[src/rtl/mmio_responder.sv]
// MMIO responder beside the data cache: UART status/data, cycle and retire counters.
// Latency: loads return rdata/mmio_sel_q one cycle after issue; stores take effect at the next edge.
// Backpressure: rx_ready drops when the receive FIFO is full; a TX write is dropped while a byte is pending.
module mmio_responder #(
  parameter int RX_DEPTH = 4
) (
  input  logic        clk,
  input  logic        reset,
  input  logic [31:0] addr,
  input  logic [31:0] wdata,
  input  logic        we,
  input  logic        re,
  input  logic        inst_retire,
  output logic [31:0] rdata,
  output logic        mmio_sel_q,
  output logic [7:0]  tx_data,
  output logic        tx_valid,
  input  logic        tx_ready,
  input  logic [7:0]  rx_data,
  input  logic        rx_valid,
  output logic        rx_ready
);

  localparam int PW = $clog2(RX_DEPTH);
  localparam logic [PW:0] FULL_CNT = (PW+1)'(RX_DEPTH);

  localparam logic [7:0] OFF_STATUS = 8'h00;
  localparam logic [7:0] OFF_RXDATA = 8'h04;
  localparam logic [7:0] OFF_TXDATA = 8'h08;
  localparam logic [7:0] OFF_CYCLE  = 8'h10;
  localparam logic [7:0] OFF_INSTR  = 8'h14;
  localparam logic [7:0] OFF_CLEAR  = 8'h18;

  logic        sel;
  logic [7:0]  off;
  logic        is_wr;
  logic        is_rd;
  logic        unused_ok;

  logic [7:0]  rx_mem [RX_DEPTH];
  logic [PW-1:0] rd_ptr;
  logic [PW-1:0] wr_ptr;
  logic [PW:0]   rx_cnt;
  logic        rx_nonempty;
  logic        fifo_full;
  logic        push;
  logic        pop;

  logic        tx_wr;
  logic        cnt_clr;
  logic [31:0] cyc_cnt;
  logic [31:0] inst_cnt;
  logic [31:0] rd_next;

  // Address decode: store wins over load, word-granular offsets
  assign sel       = (addr[31:28] == 4'h8);
  assign off       = {addr[7:2], 2'b00};
  assign is_wr     = we && sel;
  assign is_rd     = re && !we && sel;
  assign unused_ok = ^{addr[27:8], addr[1:0], wdata[31:8]};

  assign rx_nonempty = (rx_cnt != '0);
  assign fifo_full   = (rx_cnt == FULL_CNT);
  assign rx_ready    = !fifo_full && !reset;
  assign push        = rx_valid && rx_ready;
  assign pop         = is_rd && (off == OFF_RXDATA) && rx_nonempty;

  assign tx_wr   = is_wr && (off == OFF_TXDATA) && !tx_valid;
  assign cnt_clr = is_wr && (off == OFF_CLEAR);

  // Read mux: samples pre-edge state; anything not a selected load returns 0
  always_comb begin
    rd_next = '0;
    if (is_rd) begin
      case (off)
        OFF_STATUS: rd_next = {30'b0, rx_nonempty, !tx_valid};
        OFF_RXDATA: rd_next = rx_nonempty ? {24'h0, rx_mem[rd_ptr]} : 32'h0;
        OFF_CYCLE:  rd_next = cyc_cnt;
        OFF_INSTR:  rd_next = inst_cnt;
        default:    rd_next = '0;
      endcase
    end
  end

  // Registered load response for the stage-M select
  always_ff @(posedge clk) begin
    if (reset) begin
      rdata      <= '0;
      mmio_sel_q <= 1'b0;
    end else begin
      rdata      <= rd_next;
      mmio_sel_q <= is_rd;
    end
  end

  // Receive FIFO storage; contents are meaningless until counted as occupied
  always_ff @(posedge clk) begin
    if (push) rx_mem[wr_ptr] <= rx_data;
  end

  // Receive FIFO pointers and occupancy; simultaneous push and pop leaves occupancy alone
  always_ff @(posedge clk) begin
    if (reset) begin
      wr_ptr <= '0;
      rd_ptr <= '0;
      rx_cnt <= '0;
    end else begin
      if (push) wr_ptr <= wr_ptr + PW'(1);
      if (pop)  rd_ptr <= rd_ptr + PW'(1);
      if (push && !pop)      rx_cnt <= rx_cnt + (PW+1)'(1);
      else if (pop && !push) rx_cnt <= rx_cnt - (PW+1)'(1);
    end
  end

  // Single-entry transmit holding register; a write only lands when nothing is pending
  always_ff @(posedge clk) begin
    if (reset) begin
      tx_valid <= 1'b0;
      tx_data  <= '0;
    end else begin
      if (tx_valid && tx_ready) tx_valid <= 1'b0;
      if (tx_wr) begin
        tx_valid <= 1'b1;
        tx_data  <= wdata[7:0];
      end
    end
  end

  // Free-running cycle and retired-instruction counters; clear beats increment
  always_ff @(posedge clk) begin
    if (reset || cnt_clr) begin
      cyc_cnt  <= '0;
      inst_cnt <= '0;
    end else begin
      cyc_cnt <= cyc_cnt + 32'd1;
      if (inst_retire) inst_cnt <= inst_cnt + 32'd1;
    end
  end

endmodule

[config.mk]
export PLATFORM = asap7
export DESIGN_NAME = mmio_responder
export DESIGN_NICKNAME = d
export VERILOG_FILES = /design/src/rtl/mmio_responder.sv
export SDC_FILE = /design/constraint.sdc
export NUM_CORES = 1
export LEC_CHECK = 0
export BUFFER_PORTS_ARGS = -buffer_cell BUFx2_ASAP7_75t_R
export CAP_MARGIN = 40
export CELL_PAD_IN_SITES_DETAIL_PLACEMENT = 1
export CELL_PAD_IN_SITES_GLOBAL_PLACEMENT = 1
export CORE_MARGIN = 0.75
export CORE_UTILIZATION = 44
export CORNER = WC
export CTS_BUF_LIST = BUFx4_ASAP7_75t_R
export DETAILED_ROUTE_END_ITERATION = 10
export GPL_ROUTABILITY_DRIVEN = 0
export PLACE_DENSITY = 0.85
export SLEW_MARGIN = 5
export SYNTH_ARGS = -nofsm -noshare
export SYNTH_HDL_FRONTEND = slang
export SYNTH_SLANG_ARGS = --single-unit
[constraint.sdc]
# times in ps, capacitances in fF
create_clock -name clk -period 970 [get_ports clk]
set_input_delay 97 -clock clk [delete_from_list [all_inputs] [get_ports clk]]
set_output_delay 97 -clock clk [all_outputs]
set_load 2 [all_outputs]
[asap7_excerpts/config.mk]
# Excerpt of asap7/config.mk
# The design's config.mk overrides what is set with ?=.
export DONT_USE_CELLS          = *x1p*_ASAP7* *xp*_ASAP7*
export DONT_USE_CELLS          += SDF* ICG*
export MIN_ROUTING_LAYER       ?= M2
export MIN_CLK_ROUTING_LAYER   ?= M4
export MAX_ROUTING_LAYER       ?= M7
[asap7_excerpts/tech.lef]
# Excerpt of asap7/lef/asap7_tech_1x_201209.lef
LAYER M2
  TYPE ROUTING ;
  DIRECTION HORIZONTAL ;
  WIDTH 0.018 ;
  PITCH 0.045 0.036 ;
END M2
LAYER M3
  TYPE ROUTING ;
  DIRECTION VERTICAL ;
  PITCH 0.036 ;
  WIDTH 0.018 ;
END M3
LAYER M4
  TYPE ROUTING ;
  DIRECTION HORIZONTAL ;
  PITCH 0.048 ;
  WIDTH 0.024 ;
END M4
LAYER M5
  TYPE ROUTING ;
  DIRECTION VERTICAL ;
  PITCH 0.048 ;
  WIDTH 0.024 ;
END M5
LAYER M6
  TYPE ROUTING ;
  DIRECTION HORIZONTAL ;
  PITCH 0.064 ;
  WIDTH 0.032 ;
END M6
LAYER M7
  TYPE ROUTING ;
  DIRECTION VERTICAL ;
  PITCH 0.064 ;
  WIDTH 0.032 ;
  TYPE ROUTING ;
  DIRECTION VERTICAL ;
END M7
# Excerpt of asap7/lef/asap7sc7p5t_28_R_1x_220121a.lef
SITE asap7sc7p5t
  CLASS CORE ;
  SIZE 0.054 BY 0.270 ;
END asap7sc7p5t
[asap7_excerpts/setRC.tcl]
# Excerpt of asap7/setRC.tcl
# kohm/um and fF/um, for estimates until the routed wires are extracted.
set_layer_rc -layer M2 -resistance 4.62311E-02 -capacitance 1.84542E-01
set_layer_rc -layer M3 -resistance 3.63251E-02 -capacitance 1.53955E-01
set_layer_rc -layer M4 -resistance 2.03083E-02 -capacitance 1.89434E-01
set_layer_rc -layer M5 -resistance 1.93005E-02 -capacitance 1.71593E-01
set_layer_rc -layer M6 -resistance 1.18619E-02 -capacitance 1.76146E-01
set_layer_rc -layer M7 -resistance 1.25311E-02 -capacitance 1.47030E-01
set_wire_rc -signal -resistance 3.23151E-02 -capacitance 1.73323E-01
set_wire_rc -clock -resistance 5.13971E-02 -capacitance 1.44549E-01
[asap7_excerpts/cells.lib]
/* Parts of the Liberty data used for synthesis and timing (excerpt, values as in the source). It
   holds, for a selection of cell families, the type with the most total area after synthesis of run
   1. Some cells of the worst setup path after layout of run 1 are included. Delay tables are given
   for some arcs of that path. All files have the units and conditions of the first. Other cells,
   attributes and tables are omitted. */
/* asap7/lib/NLDM/asap7sc7p5t_INVBUF_RVT_SS_nldm_220122.lib.gz */
library (asap7sc7p5t_INVBUF_RVT_SS_nldm_211120) {
  delay_model : table_lookup;
  capacitive_load_unit (1,ff);
  leakage_power_unit : "1pW";
  time_unit : "1ps";
  voltage_unit : "1V";
  nom_temperature : 100;
  nom_voltage : 0.63;
  operating_conditions (PVT_0P63V_100C) {
    process : 1;
    temperature : 100;
    voltage : 0.63;
  }
  cell (BUFx2_ASAP7_75t_R) {
    area : 0.0729;
    leakage_power () {
      value : 1885.9;
    }
    pin (Y) {
      direction : output;
      function : "A";
    }
    pin (A) {
      direction : input;
      capacitance : 0.5065;
      rise_capacitance : 0.5065;
      fall_capacitance : 0.506375;
    }
  }
}
/* asap7/lib/NLDM/asap7sc7p5t_OA_RVT_SS_nldm_211120.lib.gz */
library (asap7sc7p5t_OA_RVT_SS_nldm_211120) {
  lu_table_template (delay_template_7x7_x1) {
    variable_1 : input_net_transition;
    variable_2 : total_output_net_capacitance;
  }
  cell (OAI21x1_ASAP7_75t_R) {
    area : 0.11664;
    pin (Y) {
      direction : output;
      function : "(!A1 * !A2) + (!B)";
      timing () {
        related_pin : "A2";
        timing_sense : negative_unate;
        timing_type : combinational;
        cell_rise (delay_template_7x7_x1) {
          index_1 ("5, 10, 20, 40, 80, 160, 320");
          index_2 ("0.72, 1.44, 2.88, 5.76, 11.52, 23.04, 46.08");
          values ( \
            "15.0176, 19.6374, 28.8024, 47.0691, 83.5024, 156.346, 302.021", \
            "16.3733, 20.9956, 30.1969, 48.4706, 84.9119, 157.78, 303.42", \
            "18.913, 23.5581, 32.7193, 51.0865, 87.5827, 160.341, 305.983", \
            "23.016, 28.2691, 37.8724, 56.1437, 92.663, 165.4, 311.097", \
            "28.5238, 35.1494, 46.5346, 66.335, 102.907, 175.657, 321.127", \
            "35.9965, 44.2445, 58.6975, 82.664, 122.738, 195.824, 341.827", \
            "45.8572, 56.72, 75.1071, 105.351, 154.094, 237.068, 381.341" \
          );
        }
      }
    }
    pin (A1) {
      direction : input;
      capacitance : 1.02824;
      rise_capacitance : 1.02824;
      fall_capacitance : 1.01848;
    }
    pin (A2) {
      direction : input;
      capacitance : 0.874367;
      rise_capacitance : 0.874367;
      fall_capacitance : 0.872499;
    }
    pin (B) {
      direction : input;
      capacitance : 1.16756;
      rise_capacitance : 1.16664;
      fall_capacitance : 1.16756;
    }
  }
}
/* asap7/lib/NLDM/asap7sc7p5t_SEQ_RVT_SS_nldm_220123.lib */
library (asap7sc7p5t_SEQ_RVT_SS_nldm_220123) {
  lu_table_template (delay_template_7x7) {
    variable_1 : input_net_transition;
    variable_2 : total_output_net_capacitance;
  }
  cell (DFFHQNx1_ASAP7_75t_R) {
    area : 0.2916;
    leakage_power () {
      value : 3148.24;
    }
    pin (QN) {
      direction : output;
      function : "IQN";
      timing () {
        related_pin : "CLK";
        timing_sense : non_unate;
        timing_type : rising_edge;
        cell_fall (delay_template_7x7) {
          index_1 ("5, 10, 20, 40, 80, 160, 320");
          index_2 ("0.72, 1.44, 2.88, 5.76, 11.52, 23.04, 46.08");
          values ( \
            "68.9433, 77.2515, 90.3294, 109.369, 140.568, 197.644, 309.42", \
            "70.7562, 79.0601, 92.1511, 111.196, 142.39, 199.458, 311.233", \
            "74.375, 82.6789, 95.7604, 114.813, 145.952, 203.077, 314.854", \
            "81.2066, 89.5065, 102.591, 121.647, 152.842, 209.916, 321.694", \
            "91.8459, 100.137, 113.216, 132.27, 163.476, 220.554, 332.333", \
            "106.723, 115.02, 128.135, 147.19, 178.431, 235.508, 347.295", \
            "127.73, 135.986, 149.019, 168.13, 199.333, 256.593, 368.331" \
          );
        }
      }
    }
    pin (CLK) {
      direction : input;
      capacitance : 0.446638;
      rise_capacitance : 0.446567;
      fall_capacitance : 0.446638;
    }
    pin (D) {
      direction : input;
      capacitance : 0.524726;
      rise_capacitance : 0.524726;
      fall_capacitance : 0.518657;
    }
    ff (IQN,IQNN) {
      clocked_on : "CLK";
      next_state : "!D";
    }
  }
}
/* asap7/lib/NLDM/asap7sc7p5t_SIMPLE_RVT_SS_nldm_211120.lib.gz */
library (asap7sc7p5t_SIMPLE_RVT_SS_nldm_211120) {
  lu_table_template (delay_template_7x7_x1) {
    variable_1 : input_net_transition;
    variable_2 : total_output_net_capacitance;
  }
  cell (AND3x1_ASAP7_75t_R) {
    area : 0.08748;
    leakage_power () {
      value : 1507.8;
    }
    pin (Y) {
      direction : output;
      function : "(A * B * C)";
    }
    pin (A) {
      direction : input;
      capacitance : 0.548668;
      rise_capacitance : 0.547046;
      fall_capacitance : 0.548668;
    }
    pin (B) {
      direction : input;
      capacitance : 0.511133;
      rise_capacitance : 0.511133;
      fall_capacitance : 0.501984;
    }
    pin (C) {
      direction : input;
      capacitance : 0.510343;
      rise_capacitance : 0.510343;
      fall_capacitance : 0.499426;
    }
  }
  cell (NAND2x1_ASAP7_75t_R) {
    area : 0.08748;
    leakage_power () {
      value : 1019.9;
    }
    pin (Y) {
      direction : output;
      function : "(!A) + (!B)";
    }
    pin (A) {
      direction : input;
      capacitance : 0.924899;
      rise_capacitance : 0.924899;
      fall_capacitance : 0.89242;
    }
    pin (B) {
      direction : input;
      capacitance : 0.924444;
      rise_capacitance : 0.924352;
      fall_capacitance : 0.924444;
    }
  }
  cell (NOR2x1_ASAP7_75t_R) {
    area : 0.08748;
    leakage_power () {
      value : 1352.53;
    }
    pin (Y) {
      direction : output;
      function : "(!A * !B)";
    }
    pin (A) {
      direction : input;
      capacitance : 0.940205;
      rise_capacitance : 0.913092;
      fall_capacitance : 0.940205;
    }
    pin (B) {
      direction : input;
      capacitance : 0.955654;
      rise_capacitance : 0.955654;
      fall_capacitance : 0.953931;
    }
  }
  cell (OR4x2_ASAP7_75t_R) {
    area : 0.11664;
    pin (Y) {
      direction : output;
      function : "(A) + (B) + (C) + (D)";
      timing () {
        related_pin : "A";
        timing_sense : positive_unate;
        timing_type : combinational;
        cell_fall (delay_template_7x7_x1) {
          index_1 ("5, 10, 20, 40, 80, 160, 320");
          index_2 ("1.44, 2.88, 5.76, 11.52, 23.04, 46.08, 92.16");
          values ( \
            "64.0277, 71.3758, 82.7989, 101.061, 132.126, 189.505, 301.576", \
            "64.5957, 71.9289, 83.3456, 101.625, 132.75, 190.13, 302.18", \
            "66.2937, 73.6325, 85.0577, 103.321, 134.452, 191.797, 303.895", \
            "70.7894, 78.1117, 89.5411, 107.813, 138.974, 196.313, 308.399", \
            "81.7239, 89.0132, 100.281, 118.549, 149.741, 207.096, 319.169", \
            "99.0807, 106.64, 118.294, 136.991, 168.473, 225.892, 338.036", \
            "124.588, 132.577, 144.474, 163.419, 195.554, 253.277, 365.26" \
          );
        }
      }
    }
    pin (A) {
      direction : input;
      capacitance : 0.552405;
      rise_capacitance : 0.552405;
      fall_capacitance : 0.549539;
    }
    pin (B) {
      direction : input;
      capacitance : 0.507768;
      rise_capacitance : 0.502004;
      fall_capacitance : 0.507768;
    }
    pin (C) {
      direction : input;
      capacitance : 0.505396;
      rise_capacitance : 0.498599;
      fall_capacitance : 0.505396;
    }
    pin (D) {
      direction : input;
      capacitance : 0.523285;
      rise_capacitance : 0.51394;
      fall_capacitance : 0.523285;
    }
  }
}
Cells and area after synthesis of run 1, for the excerpt's cell types
instances and area
  cell type                      number  total area (µm²)
  DFFHQNx1                       147     42.865
  NOR2x1                         73      6.386
  AND3x1                         48      4.199
  NAND2x1                        48      4.199
  BUFx2                          53      3.864
  OAI21x1                        25      2.916
  OR4x2                          7       0.816
  types not in the excerpt (23)  352     33.913
  total                          753     99.159

Cell delays on the worst setup path of the routed design of run 1
Extracted parasitics: loads include the wires, and delays are computed at the effective capacitance, not at the whole load.

launch
  path kind = register to register
  clock arrival at the launching flip-flop = 111.2 ps

arcs
  cell type  arc        edges         input wire delay (ps)  slew at the input (ps)  fanout  load capacitance (fF)  cell delay (ps)  output arrival (ps)
  DFFHQNx1   CLK -> QN  rise -> fall  0.0                    41.2                    6       4.46                   113.2            224.4
  OR5x1      A -> Y     fall -> fall  0.2                    72.6                    8       6.50                   112.6            337.2
  OR4x2      A -> Y     fall -> fall  1.8                    87.9                    15      12.12                  119.7            458.7
  OR5x1      C -> Y     fall -> fall  5.9                    88.9                    5       4.37                   108.4            573.0
  OAI21x1    A2 -> Y    fall -> rise  0.8                    67.4                    1       0.60                   25.8             599.6
  AND3x2     B -> Y     rise -> rise  0.0                    35.0                    1       0.59                   44.2             643.9

at the end point
  arrival time = 643.9 ps
  required time = 1058.0 ps
  slack = 414.1 ps

==> flow_metrics.py, run 1 <==
metrics = {
    "synth": {
        "synth_area_leaders": "DFFHQNx1 (43%), NOR2x1 (6.4%), AND3x1 (4.2%)",
        "synthXorXnorAreaFrac": 0.0323,
        "synth_simple_gate_area_frac": 0.290,
        "synth_fa_ha_area_frac": 0,
        "yosysWarnings": 1,
        "synth_top_area_cell": "DFFHQNx1",
        "synth_compound_area_frac": 0.167,
        "synth_cell_types": 30,
        "synth.avg_cell_area_um2": 0.132,
        "yosysSeqAreaShare": 0.432,
        "syn_inst": 753,
        "ys_ff_latch": 147,
        "netlist_area_um2": 99.2,
        "synth_top_area_frac": 0.432,
        "synth_fp_nets": 832,
        "synth_comb_area_leader": "simple AND/OR/NAND/NOR gates",
    },
    "floorplanning": {
        "ios": 122,
        "die_width_um": 16.5,
        "die_h_um": 16.5,
        "rows": 55,
        "initial_utilization": 0.446,
        "core_um2": 222,
        "die-area_um2": 273,
    },
    "clock_tree": {
        "cts-htree-levels": 4,
        "clock_latency_ps": 112,
        "cts_hold_buf": 0,
        "cts_buffer_depth": 2,
        "postCtsSetupBuffers": 0,
        "cts.sinks": 147,
        "cts_root_buffer": "BUFx4",
        "cts_made_buffers": 17,
        "clkSlewWorstSetupHoldPaths_ps": 42,
        "cts_tree": "built",
        "post_cts_resized": 0,
    },
    "worst_setup_path": {
        "crit_type": "flip-flop to flip-flop",
        "r2r-start": "cyc_cnt[0]",
        "critical-path-max-stage-delay_ps": 120,
        "cp_top_family": "simple AND/OR/NAND/NOR gates",
        "path_cells": "OR5x1, OR4x2, OR5x1, OAI21x1, AND3x2",
        "cpMaxStageDelayCell": "OR4x2",
        "r2r_end": "cyc_cnt[31]",
        "worstPathMaxFanout": 15,
        "reg2reg_depth": 5,
        "reg2reg_slack_ps": 414,
        "cp.arrival_ps": 644,
        "cp-start-kind": "flip-flop",
        "required_ps": 1058,
        "cp-end-kind": "flip-flop",
        "critical_path_buf_inv_count": 0,
        "cp_common_cell": "OR5x1",
    },
    "placed_design": {
        "preCtsSetupSlack_ps": 354,
        "port_buffers": 75,
        "place_hpwl_um": 1270,
    },
    "grt": {
        "first_global_vias": 6456,
        "grt.overflow.total": 0,
        "grt_pass1_wl_um": 3020,
        "track_usage": 0.0854,
        "grt_max_degree": 44,
    },
    "worst_hold_path": {
        "whs_path_depth": 2,
        "holdPathEnd": "mmio_sel_q",
        "hold_path_class": "input pin to flip-flop",
        "worstHoldStart": "reset",
    },
    "sta": {
        "rsz0062_at_grt": "no",
        "setup_violations": 0,
        "max_freq_ghz": 1.80,
        "holdWs_ps": 10.2,
        "finalMaxSlewViolations": 0,
        "slew-limit-headroom": 0.214,
        "finalCritPeriodShare": 0.573,
        "tightest_slew_ps": 251,
        "skew_ps": 8.25,
        "hold_viol": 0,
        "setup_ws_ps": 414,
        "min_period_ps": 556,
        "setup_tns_ps": 0,
    },
    "drt": {
        "wl_m2_um": 754,
        "num_vias": 6595,
        "drt-initial-drc-count": 185,
        "wl_per_cell_um": 2.01,
        "dr_wl_m3_um": 879,
        "antenna_left": 0,
        "drt-pass1-iter-count": 4,
        "post-route-drc-count": 0,
        "routed_wl_um": 1840,
        "route.m4.wl_um": 170,
        "avgViaCountPerCell": 7.18,
    },
    "final_layout": {
        "final_util": 0.485,
        "area_growth_pct": 8.67,
        "antenna_cells": 0,
        "fin_nets": 874,
        "layout-drive-gt1-share": 0.313,
        "n_fill_cell": 1435,
    },
    "power_and_ir_drop": {
        "power_leakage_nw": 1280,
        "power.total_mw": 0.281,
        "ir_drop_mv": 0.809,
        "powerDensity_mw_per_mm2": 2610,
    },
    "flow_run": {
        "drv_cap": 0,
    },
    "run_status": {
        "outcome": "finished clean",
    },
}
[worst max-delay path by stage]
stage | from | endpoint | slack (ps) | cells past startpoint
2_1_floorplan | cyc_cnt[0] | cyc_cnt[26] | 493 | 7
3_3_place_gp | addr[30] | rdata[6] | 354 | 6
3_5_place_dp | addr[30] | rdata[1] | 354 | 6
4_1_cts | cyc_cnt[0] | cyc_cnt[31] | 420 | 5
5_1_grt | cyc_cnt[0] | cyc_cnt[31] | 405 | 5
6_report | cyc_cnt[0] | cyc_cnt[31] | 414 | 5
[metal layers]
layer	GRT usage	up-vias	share of wire
M1	-	2661	-
M2	0.194	3586	0.41
M3	0.169	295	0.48
M4	0.0340	53	0.092
M5	0.0191	0	0.021
M6	0	0	0
M7	0	-	0
[cell type report]
type                    instances  area, µm²  share of cell area
repair buffers                 79       5.76              0.0534
multi-input cells             470       48.6               0.451
well taps                     110       3.21              0.0298
inverters                      80       3.50              0.0325
flip-flops and latches        147       42.9               0.398
clock inverters                15       2.13              0.0198
clock buffers                  17       1.74              0.0161
[logic make-up (layout without fill, tap and decap cells)]
logic type                after synthesis  after routing
xor gates and xnor gates               20             20
DFF                                   147            147
and+or+nand+nor                       311            311
AOI/OAI and AO/OA                     139            139
buffers and inverters                 136            191
[power breakdown]
group	total [mW]	switching, mW	internal [mW]
clock	0.0915	0.0588	0.0326
sequential	0.162	0.00670	0.154
combinational	0.0284	0.0119	0.0156
[Yosys cell counts]
| master | instances |
|---|---|
| OA211x2 | 27 |
| AND3x2 | 1 |
| BUFx6f | 2 |
| XOR2x2 | 15 |
| OA21x2 | 11 |
| AND4x1 | 10 |
| OAI21x1 | 25 |
| AND3x1 | 48 |
| DFFHQNx1 | 147 |
| BUFx3 | 1 |
| NAND3x1 | 1 |
| OR4x1 | 29 |
| NAND2x1 | 48 |
| AND2x2 | 22 |
| NOR3x1 | 2 |
| AO21x1 | 33 |
| OR4x2 | 7 |
| INVx1 | 80 |
| AOI21x1 | 8 |
| OR2x2 | 15 |
| NOR2x1 | 73 |
| BUFx2 | 53 |
| OR2x4 | 3 |
| XNOR2x2 | 5 |
| AO31x2 | 3 |
| OA22x2 | 26 |
| OR5x1 | 16 |
| AND5x1 | 1 |
| OR3x1 | 35 |
| OA222x2 | 6 |
[registers in the layout, summed over array words and instances (netlist names), named ones only]
register / flops
rx_cnt: 3
mmio_sel_q: 1
rx_mem: 32
cyc_cnt: 32
wr_ptr: 2
rdata: 32
tx_data: 8
tx_valid: 1
rd_ptr: 2
inst_cnt: 32
[placed cells by master, fill, tap and decap left out, types with 17 or more instances in the layout]
cell / synthesis / routed
DFFHQNx1: 147 / 146
INVx1: 80 / 80
BUFx2: 53 / 79
NOR2x1: 73 / 73
NAND2x1: 48 / 48
AND3x1: 48 / 48
OR3x1: 35 / 35
AO21x1: 33 / 33
OR4x1: 29 / 29
OA211x2: 27 / 27
OA22x2: 26 / 26
OAI21x1: 25 / 25
AND2x2: 22 / 22
BUFx4: 0 / 17
[through the flow]
stage          cell area [µm²]  instances
2_1_floorplan             99.2        753
3_3_place_gp               104        886
3_5_place_dp               104        886
4_1_cts                    108        918
5_1_grt                    108        918
6_report                   108        918
[worst reg2reg max path, delay by kind of cell, from the launching register on]
kind,cells,stage delay [ps]
AND/OR/NAND/NOR,4,393
flip-flops,1,113
AO/OA/AOI/OAI,1,27
Note: power is estimated with default switching activity, not from simulation.
==> run 2: changes to the inputs <==
Clock period 970 ps to 520 ps, I/O delays scaled along.
==> run 2 against run 1 <==
Compared with the run above:
- hold slack got worse by 3.5 ps
- combinational power up 110%
- register-to-register slack got worse by 380 ps
- highest routed layer unchanged
- sequential power up 85%
- largest power group unchanged
- sequential share of layout area fell by 1.8 points
- clock skew increased by 0.99 ps
- routed wire length is 3.3% higher
- clock-buffer cell count is the same
- first-iteration DRC count down 17%
==> flow_metrics.py, run 2 (synthesis results as in run 1) <==
metrics = {
    "run_status": {
        "outcome": "finished clean",
    },
    "grt": {
        "grt.overflow.total": 0,
        "track_usage": 0.0889,
        "first_global_vias": 6744,
        "grt_pass1_wl_um": 3140,
        "grt_max_degree": 33,
    },
    "sta": {
        "max_freq_ghz": 2.06,
        "holdWs_ps": 6.70,
        "finalMaxSlewViolations": 0,
        "setup_ws_ps": 33.6,
        "hold_viol": 0,
        "slew-limit-headroom": 0.314,
        "finalCritPeriodShare": 0.935,
        "setup_tns_ps": 0,
        "skew_ps": 9.24,
        "tightest_slew_ps": 220,
        "setup_violations": 0,
        "min_period_ps": 486,
        "rsz0062_at_grt": "no",
    },
    "worst_setup_path": {
        "cp-start-kind": "flip-flop",
        "reg2reg_slack_ps": 34,
        "setup.worst_path.end": "cyc_cnt[30]",
        "r2r-start": "cyc_cnt[7]",
        "r2r_end": "cyc_cnt[30]",
        "reg2reg_depth": 6,
        "required_ps": 627,
        "worstPathMaxFanout": 15,
        "crit_type": "flip-flop to flip-flop",
        "crit_path_start": "cyc_cnt[7]",
        "cp-end-kind": "flip-flop",
        "cp.arrival_ps": 593,
    },
    "drt": {
        "wl_per_cell_um": 1.93,
        "avgViaCountPerCell": 6.96,
        "post-route-drc-count": 0,
        "antenna_left": 0,
        "drt-initial-drc-count": 153,
        "drt-pass1-iter-count": 3,
        "routed_wl_um": 1900,
        "num_vias": 6848,
    },
    "final_layout": {
        "area_growth_pct": 13.9,
        "fin_nets": 940,
        "layout-drive-gt1-share": 0.365,
        "antenna_cells": 0,
        "final_cell_mix": "DFFHQNx1 (146), BUFx2 (137), INVx1 (80)",
        "stdcell_area_um2": 113,
        "final_common_cell": "DFFHQNx1",
    },
    "placed_design": {
        "placed_area_um2": 106,
        "port_buffers": 75,
        "place_hpwl_um": 1300,
        "preCtsSetupSlack_ps": 44.2,
    },
    "worst_hold_path": {
        "hold_path_class": "input pin to flip-flop",
    },
    "floorplanning": {
        "die-area_um2": 273,
        "rows": 55,
        "ios": 122,
        "initial_utilization": 0.446,
        "die_h_um": 16.5,
        "core_um2": 222,
        "die_width_um": 16.5,
    },
    "power_and_ir_drop": {
        "power.total_mw": 0.528,
        "ir_drop_mv": 1.59,
        "power_leakage_nw": 1370,
        "powerDensity_mw_per_mm2": 4680,
    },
    "clock_tree": {
        "cts_made_buffers": 17,
        "cts_root_buffer": "BUFx4",
        "clkSlewWorstSetupHoldPaths_ps": 41,
        "cts.sinks": 147,
        "clock_latency_ps": 113,
        "cts_tree": "built",
        "cts-htree-levels": 4,
        "cts_buffer_depth": 2,
    },
    "flow_run": {
        "drv_cap": 0,
    },
}
-- run 2: cell types whose count changed in the layout (fill, tap and decap cells not counted), sizes merged --
cell,previous run,this run
INV,92,91
CKINVDC,3,4
BUF,96,162
-- run 2: worst min-delay path by stage --
stage | start | cells after the start | end
detailed placement | rx_mem[2][6] | 1 | rx_mem[2][6]
finish | addr[3] | 4 | rdata[1]
CTS | rx_data[7] | 3 | rx_mem[0][7]
floorplan | reset | 1 | tx_valid
global route | wdata[2] | 3 | tx_data[2]
global placement | rx_mem[2][6] | 1 | rx_mem[2][6]
-- run 2: power by group --
group	switching (mW)	internal [mW]
Clock	0.110	0.0604
Combinational	0.0247	0.0327
Sequential	0.0114	0.288
-- run 2: area by class of cell --
| class | instances | area [µm²] |
|---|---|---|
| flip-flops and latches | 147 | 42.9 |
| inverters | 80 | 3.50 |
| multi-input cells | 470 | 48.6 |
| fillers | 1485 | 109 |
| repair buffers | 145 | 10.8 |
| well taps | 110 | 3.21 |
| clock inverters | 15 | 2.30 |
| clock buffers | 17 | 1.74 |
-- run 2: repair_timing --
action	CTS	global route
gates resized for setup	0	0
endpoints found under the hold margin	42	6
hold buffers	29	6
endpoints found under the setup margin	0	0
setup buffers	0	0
-- run 2: per-layer routing --
metal  routed length, µm  vias up  global-route usage  share of wire
M7                     0        -                   0              0
M5                    34        0              0.0228          0.018
M1                     -     2793                   -              -
M6                     0        0                   0              0
M4                   151       40              0.0278          0.079
M2                   789     3729               0.201           0.41
M3                   927      286               0.181           0.49
-- run 2: critical path, cell delays in order (launching register included) --
cell and delay [ps]:
DFFHQNx1 102, OR4x2 84, OR4x2 109, OR5x1 95
BUFx2 45, OAI21x1 22, AOI21x1 18
-- run 2: through the flow --
| step | util | cells |
|---|---|---|
| floorplan | - | 753 |
| global route | 0.509 | 984 |
| global placement | 0.479 | 917 |
| detailed placement | 0.479 | 917 |
| finish | 0.509 | 984 |
| CTS | 0.507 | 978 |
